`src/rtl/int_frac_to_bf16.sv`:
```
// int_frac_to_bf16
//
// Rebuilds one bf16 value from a 32-bit unsigned integer part, an fp16
// fractional part in [0,1) and a sign bit. The split exp/softmax results
// are recombined here before write-back.
//
// The two parts are loaded into a 56-bit fixed-point accumulator
// {int[31:0], frac[23:0]}. The accumulator is then normalised one step per
// cycle: a coarse shift of COARSE_STEP bits, or a single-bit shift. Doing
// it one step per cycle avoids a full leading-zero counter and barrel
// shifter.
//
// Build option:
//   INT_FRAC_TO_BF16_RNE_EN - when defined, the mantissa is rounded to
//                             nearest-even. When undefined, it is
//                             truncated. Latency is the same in both builds.
//
// Parameters:
//   COARSE_STEP   - coarse left-shift step used during normalisation (4 or 8)
//
// Ports:
//   clk           - clock; all state changes on the rising edge
//   rst           - synchronous active-high reset
//   in_valid      - request valid
//   in_ready      - block can accept a request (high only in IDLE, low in reset)
//   in_sign       - sign bit, copied to the result
//   in_int_u32    - integer part, unsigned
//   in_frac_fp16  - fractional part as fp16; its sign bit is ignored
//   out_valid     - result valid; held until accepted
//   out_ready     - consumer accepts the result
//   out_bf16      - assembled bf16 value
//   out_err       - fraction was illegal (stored exp >= 15) and was treated as 0

module int_frac_to_bf16 #(
  parameter int unsigned COARSE_STEP = 8
) (
  input  logic        clk,
  input  logic        rst,
  input  logic        in_valid,
  output logic        in_ready,
  input  logic        in_sign,
  input  logic [31:0] in_int_u32,
  input  logic [15:0] in_frac_fp16,
  output logic        out_valid,
  input  logic        out_ready,
  output logic [15:0] out_bf16,
  output logic        out_err
);

  // Exponent of bit 55 of the accumulator: 2^31 has biased exponent 127+31.
  localparam logic [8:0] ExpLoad   = 9'd158;
  localparam logic [8:0] CoarseExp = 9'(COARSE_STEP);

  typedef enum logic [1:0] {
    StIdle,
    StNorm,
    StDone
  } state_e;

  state_e state_q, state_d;

  logic [55:0] acc_q, acc_d;
  logic [8:0]  exp_q, exp_d;
  logic        sign_q, sign_d;
  logic        err_q, err_d;
  logic [15:0] out_bf16_q, out_bf16_d;
  logic        out_err_q, out_err_d;

  // ---------------------------------------------------------------------------
  // fp16 fraction to 24-bit fixed point (value * 2^24), exact for e in 1..14
  // ---------------------------------------------------------------------------
  logic [4:0]  frac_e;
  logic [9:0]  frac_m;
  logic [23:0] frac_fx;
  logic        frac_illegal;

  assign frac_e = in_frac_fp16[14:10];
  assign frac_m = in_frac_fp16[9:0];

  always_comb begin
    frac_fx      = '0;
    frac_illegal = 1'b0;
    if (frac_e == 5'd0) begin
      // Subnormal fractions are below 2^-14; they are dropped.
      frac_fx = '0;
    end else if (frac_e >= 5'd15) begin
      // The value is >= 1.0, or it is inf/NaN. Such a fraction is not legal.
      frac_illegal = 1'b1;
    end else begin
      // The value is 1.m * 2^(e-15). Scaled by 2^24, this is {1,m} << (e-1).
      frac_fx = {13'd0, 1'b1, frac_m} << (frac_e - 5'd1);
    end
  end

  // ---------------------------------------------------------------------------
  // Normalisation decisions and result packing
  // ---------------------------------------------------------------------------
  logic        acc_zero;
  logic        coarse_zero;
  logic [14:0] trunc_mag;
  logic [14:0] result_mag;

  assign acc_zero    = (acc_q == '0);
  assign coarse_zero = (acc_q[55 -: COARSE_STEP] == '0);

  // The leading one at acc[55] is implicit. The next 7 bits form the mantissa.
  assign trunc_mag = {exp_q[7:0], acc_q[54:48]};

`ifdef INT_FRAC_TO_BF16_RNE_EN
  logic round_up;

  // Round to nearest, ties to even. A mantissa carry-out rolls into the
  // exponent. The exponent is at most 158, so the rounded value stays finite.
  assign round_up   = acc_q[47] & ((|acc_q[46:0]) | acc_q[48]);
  assign result_mag = trunc_mag + {14'd0, round_up};
`else
  assign result_mag = trunc_mag;
`endif

  // ---------------------------------------------------------------------------
  // State register
  // ---------------------------------------------------------------------------
  always_ff @(posedge clk) begin
    if (rst) begin
      state_q    <= StIdle;
      acc_q      <= '0;
      exp_q      <= '0;
      sign_q     <= 1'b0;
      err_q      <= 1'b0;
      out_bf16_q <= '0;
      out_err_q  <= 1'b0;
    end else begin
      state_q    <= state_d;
      acc_q      <= acc_d;
      exp_q      <= exp_d;
      sign_q     <= sign_d;
      err_q      <= err_d;
      out_bf16_q <= out_bf16_d;
      out_err_q  <= out_err_d;
    end
  end

  // ---------------------------------------------------------------------------
  // Next-state logic
  // ---------------------------------------------------------------------------
  always_comb begin
    state_d    = state_q;
    acc_d      = acc_q;
    exp_d      = exp_q;
    sign_d     = sign_q;
    err_d      = err_q;
    out_bf16_d = out_bf16_q;
    out_err_d  = out_err_q;

    unique case (state_q)
      StIdle: begin
        if (in_valid) begin
          state_d = StNorm;
          acc_d   = {in_int_u32, frac_fx};
          exp_d   = ExpLoad;
          sign_d  = in_sign;
          err_d   = frac_illegal;
        end
      end

      StNorm: begin
        if (acc_zero) begin
          state_d    = StDone;
          out_bf16_d = {sign_q, 15'h0000};
          out_err_d  = err_q;
        end else if (coarse_zero) begin
          acc_d = acc_q << COARSE_STEP;
          exp_d = exp_q - CoarseExp;
        end else if (!acc_q[55]) begin
          acc_d = acc_q << 1;
          exp_d = exp_q - 9'd1;
        end else begin
          state_d    = StDone;
          out_bf16_d = {sign_q, result_mag};
          out_err_d  = err_q;
        end
      end

      StDone: begin
        if (out_ready) begin
          state_d = StIdle;
        end
      end

      default: begin
        state_d = StIdle;
      end
    endcase
  end

  // ---------------------------------------------------------------------------
  // Outputs
  // ---------------------------------------------------------------------------
  always_comb begin
    in_ready  = (state_q == StIdle) && !rst;
    out_valid = (state_q == StDone);
    out_bf16  = out_bf16_q;
    out_err   = out_err_q;
  end

endmodule

```
`config.mk`:
```
export PLATFORM = ihp-sg13g2
export DESIGN_NAME = int_frac_to_bf16
export DESIGN_NICKNAME = d
export VERILOG_FILES = /design/src/rtl/int_frac_to_bf16.sv
export SDC_FILE = /design/constraint.sdc
export NUM_CORES = 1
export LEC_CHECK = 0
export BUFFER_PORTS_ARGS = -buffer_cell sg13g2_buf_2
export CAP_MARGIN = 20
export CORE_ASPECT_RATIO = 1.4
export CORE_MARGIN = 18
export CORE_UTILIZATION = 41
export DETAILED_ROUTE_END_ITERATION = 12
export GPL_ROUTABILITY_DRIVEN = 1
export SETUP_SLACK_MARGIN = 0.05
export SLEW_MARGIN = 15
export SYNTH_ARGS = -nofsm -noshare
export SYNTH_HDL_FRONTEND = slang
export SYNTH_SLANG_ARGS = --single-unit
export TNS_END_PERCENT = 100
```
`constraint.sdc`:
```
create_clock -name clk -period 1.5 [get_ports clk]
set_input_delay 0.225 -clock clk [delete_from_list [all_inputs] [get_ports clk]]
set_output_delay 0.225 -clock clk [all_outputs]
set_load 0.01 [all_outputs]
```
After elaboration in Yosys (flattened, before gate mapping) --
Index checks and enable logic that the tools add are counted.
Operators by class: eq/ne operators 9, shifts and indexed selects 1, mux-type cells 26, $lt $le $gt $ge 1, $add $sub $neg 3, reductions and logical operators 13
Operator list (number):
- 2-to-1 mux 56 bit | 4
- one-hot mux 56 bit (2 select lines) | 1
- logical NOT 56 bit | 1
- 2-to-1 mux 16 bit | 3
- 2-to-1 mux 24 bit | 2
- 2-to-1 mux 9 bit | 4
- left shift 11 x 5 -> 24 bit | 1
- one-hot mux 9 bit (2 select lines) | 1
- 2-to-1 mux 2 bit | 5
- inequality test 3 bit (second input constant) | 3
- subtractor 9 x 1 -> 9 bit (second input constant) | 1
- subtractor 9 x 4 -> 9 bit (second input constant) | 1
- logical NOT 8 bit | 1
- AND reduction 4 bit | 2
- inequality test 2 bit (second input constant) | 3
- one-hot mux 2 bit (3 select lines) | 1
- AND reduction 3 bit | 2
- >= comparator 5 x 4 -> 1 bit (second input constant) | 1
- logical NOT 5 bit | 1
- 2-to-1 mux 1 bit | 5
- subtractor 5 x 1 -> 5 bit (second input constant) | 1
- nonzero test 2 bit | 2
- == test 2 x 1 -> 1 bit (second input constant) | 1
- == test 2 bit (second input constant) | 1
- 5 further kinds | 5
Storage, ports and cells: output and inout port bits 19, word-level logic and storage cells 61, flip-flop bits (word level) 86

Depth between registers and ports, before layout --
Gate-level depths: netlist (run 1).
word-level depth 6, depth in mapped cells 11

Worst setup path before layout (run 1) --
Ideal clock, no wire load.
path type reg2reg, start register acc_q[21], end register acc_q[1], data required time 1.372 ns, cell stages (with the launch flop) 10, period minus slack after synthesis 1.357 ns, setup time 0.128 ns, arrival time 1.229 ns, setup slack 0.143 ns, cells stage by stage dfrbpq_1 -> nor4_2 -> nand4_1 -> nor4_2 -> a22oi_1 -> buf_4 -> buf_16 -> buf_16 -> and2_1 -> nor3_2
Between the ends: longest elaborated chain between the ends 3
RTL lines:
- start, declared | line 62 | logic [55:0] acc_q, acc_d;
- start signal, assigned | line 126 | acc_q <= '0;
- start signal, assigned | line 134 | acc_q <= acc_d;
- logical NOT 56 bit | line 103 | assign acc_zero = (acc_q == '0);
- inequality test 2 bit (no line)
- AND reduction 4 bit (no line)
Every way passes these cells. A chain may end at the register's enable or synchronous reset.

Final worst setup path (run 1) --
start register acc_q[15], end register acc_q[31]
Same word-level chain as after synthesis.

==> results of run 1 <==
[cells in the mapped netlist]
library cell,n
sg13g2_a221oi_1,18
sg13g2_nand3b_1,3
sg13g2_nor2_1,33
sg13g2_xnor2_1,6
sg13g2_a21oi_1,47
sg13g2_nor3_1,19
sg13g2_nand2b_1,4
sg13g2_nor2_2,29
sg13g2_nor4_2,5
sg13g2_or3_1,2
sg13g2_buf_8,3
sg13g2_or2_1,4
sg13g2_buf_16,6
sg13g2_and2_1,48
sg13g2_mux4_1,6
sg13g2_nand3_1,8
sg13g2_nor2b_1,4
sg13g2_buf_2,13
sg13g2_o21ai_1,37
sg13g2_a22oi_1,61
sg13g2_nor4_1,12
sg13g2_inv_1,16
sg13g2_nand4_1,4
sg13g2_nor3_2,31
sg13g2_dfrbpq_1,85
sg13g2_buf_1,31
sg13g2_tiehi,1
sg13g2_and4_1,2
sg13g2_a21o_1,9
sg13g2_mux2_1,51
sg13g2_nand2_1,52
sg13g2_buf_4,6
sg13g2_and3_1,2
[metal layers]
metal,vias to the layer above,global-route usage
Metal4,3,0.00372
Metal5,-,0
Metal1,2975,-
Metal3,259,0.116
Metal2,2616,0.252
[power groups by stage]
stage               sequential, mW  clock, mW  combinational (mW)
floorplan                     3.52          0                1.16
global placement              3.50          0                1.65
detailed placement            3.51          0                1.69
CTS                           3.48       2.41                1.74
global route                  3.50       2.49                1.93
finish                        3.48       2.37                1.78
[final cells by class]
type | count | area [um^2]
tie | 85 | 617
inverter | 16 | 87.1
clock buffer | 17 | 749
sequential | 85 | 4170
multi-input combinational | 497 | 5810
fill | 1469 | 11900
timing repair buffer | 244 | 2250
clock inverter | 11 | 59.9
[state kept, by name (all words and copies together) (netlist names)]
| signal | count |
|---|---|
| acc_q | 56 |
| err_q | 1 |
| exp_q | 8 |
| out_bf16 | 16 |
| out_err | 1 |
| sign_q | 1 |
| state_q | 2 |
[timing repair]
item / CTS / global route
resized for setup: 26 / 17
pin swaps: 25 / 11
setup buffers: 8 / 0
endpoints found under the setup margin: 79 / 80
[metrics by stage]
stage               TNS [ns]  hold slack (ns)
floorplan                  0            0.278
global placement       -3.35            0.281
detailed placement     -3.09            0.289
CTS                   -0.894           0.0923
global route           -5.81           0.0857
finish                -0.580            0.105
[worst paths after layout]
check               from           to  slack [ns]  cells after the start
min              in_sign       sign_q        0.10                      3
max            acc_q[15]    acc_q[31]       -0.03                     10
min reg2reg  out_bf16[0]  out_bf16[0]        0.31                      2
max reg2reg    acc_q[15]    acc_q[31]       -0.03                     10
[cell families (layout without fill, tap and decap cells)]
family                    after synthesis  after routing  share of synthesized area
and+or+nand+nor                       262            262                      0.246
AOI/OAI and AO/OA                     172            172                      0.168
DFF                                    85             85                      0.389
buffers and inverters                  75            288                     0.0804
muxes                                  57             57                      0.108
xor gates and xnor gates                6              6                    0.00814
other                                   1             85                   0.000678
[placed cells by master (no fill, tap or decap), drive strengths merged, types with 37 or more instances in the layout]
cell    netlist  routed
buf          59     261
tiehi         1      85
dfrbpq       85      85
nor2         62      62
a22oi        61      61
nand2        52      52
mux2         51      51
nor3         50      50
and2         48      48
a21oi        47      47
o21ai        37      37
[critical path: cells and delay by family (launching register included)]
family	cells	cell delay, ns
and+or+nand+nor	5	0.68
DFF	1	0.18
AOI/OAI and AO/OA	1	0.10
buffers and inverters	4	0.43
==> out/qor_table.md, run 1 <==
| Item | This run |
|:---|:---|
| Slack of the critical path | -0.0324 ns |
| Summed instance area of the synthesized netlist | 0.0107 mm^2 |
| Core outline area | 0.0257 mm^2 |
| DRC violations left | 0 |
| Total of flip-flops plus latches after synthesis | 85 |
| Cell type with the highest aggregate area in the netlist | sg13g2_dfrbpq_1 |
| Critical path arrival | 1.70 ns |
| DRT Metal2 WL | 14,700 um |
| Number of antenna cells inserted | 0 |
| Post-DP Area | 0.0126 mm^2 |
| Number of buffers inserted during clock tree synthesis | 17 |
| Sum of overflow across all layers after global routing | 0 |
| Final Cycle Share | 1.02 |
| Shortest period the worst path allows | 1.53 ns |
| Input/output buffers | 70 |
| Placed cell count | 919 |
| Post-synthesis area per instance | 16.3 um^2 |
| Setup violation total in the final timing report | 39 |
| Pwr/cell area | 555 mW/mm^2 |
| Final net count | 999 |
| Violation count after the first detailed-route iteration | 428 |
| Overall power of the completed layout | 7.62 mW |
| Slew at the pin closest to its max-slew limit | 0.263 ns |
| CP max stage delay | 0.20 ns |
| Clock latency reported for the late side of the worst-skew pair | 0.30 ns |
| Wire per inst | 27.1 um |
| Netlist cell types | 33 |
| Clock network fraction of design power | 0.310 |
| DR WL Metal4 | 1630 um |
| Worst rel slew slack | 0.895 |
| Amount of wire on Metal3 after detailed routing | 9490 um |
| Uppermost routed layer | Metal5 |
| Cells after synthesis | 658 |
| Final instance count without filler cells | 955 |
| Critical-path cell with the highest stage delay | sg13g2_nor4_2 |
| Final number of max-transition violations | 0 |
| Cell row count | 50 |
| Type of the setup path with the least slack | flip-flop to flip-flop |
| Status | complete, but fails checks |
| Share of Yosys cell area claimed by the top area cell type | 0.389 |
| Vias after detailed routing | 5,853 |
| Crit path launch type | flip-flop |
| Worst min path class | input pin to flip-flop |
| Number of H-tree branching levels | 4 |
| Crit-path cells | nor4_2, buf_2, nand4_1, nor4_2, a22oi_1, buf_4, buf_8, buf_4, and2_2, nor3_2 |
| Antenna violations before repair | 0 |
| Maxcap violations | 0 |
| Overall Global Routing Usage | 0.0896 |
| Starting utilization of the core area | 0.417 |
| Cells taking the most area after synthesis | sg13g2_dfrbpq_1, sg13g2_mux2_1, sg13g2_a22oi_1 |
| Vias in the first global route | 5,826 |
| Seq/Total Area, Yosys | 0.389 |
| Share of power burned in combinational logic | 0.233 |
| Detail Route Antenna Nets | 0 |
| Floorplan die area | 0.0392 mm^2 |
| Largest voltage drop on the vdd net | 0.0156 V |
| Wire length reported by the detailed router | 25,900 um |
| Warnings, synthesis | 1 |
| Width of the chip | 173 um |
| Sink Count | 85 |
| Detailed-route vias per instance | 6.13 |
| Fraction of final layout cells sized beyond drive strength 1 | 0.238 |
| Core utilization of the finished layout | 0.535 |
| Finished layout cell area | 0.0137 mm^2 |
| Internal power of the cells | 5.84 mW |
| Vert. Die Dim | 227 um |
| Switching power share of the total | 0.234 |
| Layout Skew | 0.00859 ns |
| Number of max-fanout violations in the final report | 1 |
| TAP cells | 0 |
| Setup crit end kind | flip-flop |
| Final HPWL from detailed placement | 20,900 um |
| Final number of hold-violating endpoints | 0 |
| Maximum clock frequency | 0.653 GHz |
| Maximum number of pins on one net before global-route repair | 17 |
| Post-placement worst setup slack | -0.0972 ns |
| Post-synthesis to final-layout area growth | 28.3% |
| Share of power burned in registers | 0.457 |
| Count of hold buffers inserted by post-cts repair | 0 |
| Switching power of the nets | 1.78 mW |
| TritonCTS clock tree | built |
| Failing checks | max-fanout violations, negative setup slack |
| Global-route wire length before repair | 40,000 um |
| Global placement routability congestion | 0.499 |
| I/O pins | 72 |
| Clock slew seen by the registers of the worst setup and hold paths | 0.03 ns |
| RSZ-0062 raised after global routing | true |
| Required time of the worst setup path | 1.66 ns |
| Root buffer cell | sg13g2_buf_8 |
| Critical path peak fanout | 8 |
| First drt pass iteration count | 4 |
| Max clock buf depth | 2 |
| Static leakage | 826 nW |
Note: power is estimated with default switching activity, not from simulation.
==> run 2: changes to the inputs <==
- CORE_UTILIZATION: 41 -> 23
==> run 2 against run 1 <==
  * The run still ends with max-fanout violations, negative setup slack unresolved
  * Utilization fell by 23 points
  * Hold slack improved by 0.0032 ns
  * Clock skew rose by 0.0031 ns
  * Combinational power barely moved
  * Routed wire length fell by 2.3%
==> out/qor_table.md, run 2 (synthesized netlist as in run 1, its figures left out) <==
| Item | This run |
|:---|:---|
| Layout Skew | 0.0117 ns |
| Number of H-tree branching levels | 4 |
| TritonCTS clock tree | built |
| Vias after detailed routing | 5,698 |
| Vert. Die Dim | 291 um |
| I/O pins | 72 |
| Pwr/cell area | 549 mW/mm^2 |
| Width of the chip | 218 um |
| Cell row count | 67 |
| Crit path launch type | flip-flop |
| Sum of overflow across all layers after global routing | 0 |
| Final Cycle Share | 1.05 |
| Starting utilization of the core area | 0.232 |
| Overall Global Routing Usage | 0.0530 |
| Final number of hold-violating endpoints | 0 |
| Global-route wire length before repair | 38,700 um |
| Violation count after the first detailed-route iteration | 378 |
| Detailed-route vias per instance | 6.04 |
| Shortest period the worst path allows | 1.58 ns |
| TAP cells | 0 |
| Clock latency reported for the late side of the worst-skew pair | 0.30 ns |
| Slew at the pin closest to its max-slew limit | 0.389 ns |
| Post-route worst hold slack | 0.108 ns |
| Number of max-fanout violations in the final report | 1 |
| Max clock buf depth | 2 |
| Crit-path cells | nor4_2, buf_2, nand4_1, nor4_2, a22oi_1, buf_4, buf_16, buf_1, buf_16, and2_1, nor3_2 |
| Maximum clock frequency | 0.634 GHz |
| Critical-path cell with the highest stage delay | sg13g2_dfrbpq_2 |
| Post-synthesis to final-layout area growth | 30.3% |
| Floorplan die area | 0.0636 mm^2 |
| Root buffer cell | sg13g2_buf_8 |
| Detail Route Antenna Nets | 0 |
| Worst min path class | input pin to flip-flop |
| Vias in the first global route | 5,694 |
| Slack of the critical path | -0.0771 ns |
| Final HPWL from detailed placement | 20,800 um |
| RSZ-0062 raised after global routing | true |
| Failing checks | max-fanout violations, negative setup slack |
| Type of the setup path with the least slack | flip-flop to flip-flop |
| Global placement routability congestion | 0.492 |
| Core outline area | 0.0461 mm^2 |
| Sink Count | 85 |
| Critical path peak fanout | 7 |
| Maximum number of pins on one net before global-route repair | 17 |
| CP max stage delay | 0.19 ns |
| Maxcap violations | 0 |
| Setup crit end kind | flip-flop |
| Flip-flop count of the largest register after layout | 56 |
| Fraction of final layout cells sized beyond drive strength 1 | 0.251 |
| Commonest cells after routing, fill and taps aside | sg13g2_buf_1, sg13g2_tiehi, sg13g2_dfrbpq_1 |
| Most frequent standard cell in the layout excluding fill and tap cells | sg13g2_buf_1 |
| Largest voltage drop on the vdd net | 0.00696 V |
| Clock slew seen by the registers of the worst setup and hold paths | 0.03 ns |
| Wire per inst | 26.8 um |
| Worst rel slew slack | 0.845 |
| Input/output buffers | 70 |
| Static leakage | 2080 nW |
| Final number of max-transition violations | 0 |
| Number of buffers inserted during clock tree synthesis | 17 |
| Antenna violations before repair | 0 |
| Post-placement worst setup slack | -0.196 ns |
| DRC violations left | 0 |
| First drt pass iteration count | 5 |
| Critical path arrival | 1.75 ns |
| Count of hold buffers inserted by post-cts repair | 0 |
| Post-Route Setup TNS | -1.33 ns |
| Setup violation total in the final timing report | 48 |
| Number of antenna cells inserted | 0 |
| Wire length reported by the detailed router | 25,300 um |
| Largest register by flop count | acc_q |
| Status | complete, but fails checks |
| Final net count | 987 |
| Required time of the worst setup path | 1.67 ns |
## run 2: cell types whose count changed in the layout (fill, tap and decap cells not counted), sizes merged
cell	delta
buf	-12
## run 2: where the power goes
part	switching, mW	internal [mW]
Clock	0.743	1.62
Sequential	0.114	3.38
Combinational	0.900	0.903
Total	1.76	5.90
## run 2: timing repair
item,CTS,global route
gates resized for setup,46,25
setup buffers,4,3
endpoints found under the setup margin,80,80
pin swaps,30,10
gates cloned,0,0
## run 2: worst paths after layout
path | slack, ns | cells past startpoint | end | startpoint
max reg2reg | -0.08 | 11 | acc_q[2] | acc_q[6]
max | -0.08 | 11 | acc_q[2] | acc_q[6]
min reg2reg | 0.30 | 2 | out_bf16[5] | out_bf16[5]
min | 0.11 | 3 | sign_q | in_sign
## run 2: critical path: cells and delay by family (launching register included)
kind / cells / cell delay, ns
flip-flops: 1 / 0.19
AO/OA/AOI/OAI: 1 / 0.10
buffers and inverters: 5 / 0.50
AND/OR/NAND/NOR: 5 / 0.65
## run 2: final cells by class
type	count	area, um^2
clock buffers	17	749
repair buffers	232	2410
fillers	3113	32100
multi-input cells	497	5850
flip-flops and latches	85	4170
clock inverters	11	59.9
tie cells	85	617
inverters	16	87.1
## run 2: through the flow
| stage | instance area, um^2 | util | instances | total power [mW] |
|---|---|---|---|---|
| after detailed placement | 12600 | 0.274 | 909 | 5.17 |
| after global routing | 13900 | 0.303 | 943 | 7.98 |
| after floorplan | 11300 | - | 742 | 4.68 |
| after CTS | 13800 | 0.299 | 941 | 7.66 |
| final | 13900 | 0.303 | 943 | 7.66 |
| after global placement | 12600 | 0.274 | 909 | 5.14 |
## run 2: routing by layer
layer	global-route usage	routed length (um)	up-vias
Metal2	0.144	14200	2587
Metal5	0	0	-
Metal1	-	-	2955
Metal4	0.00124	993	0
Metal3	0.0746	10100	156
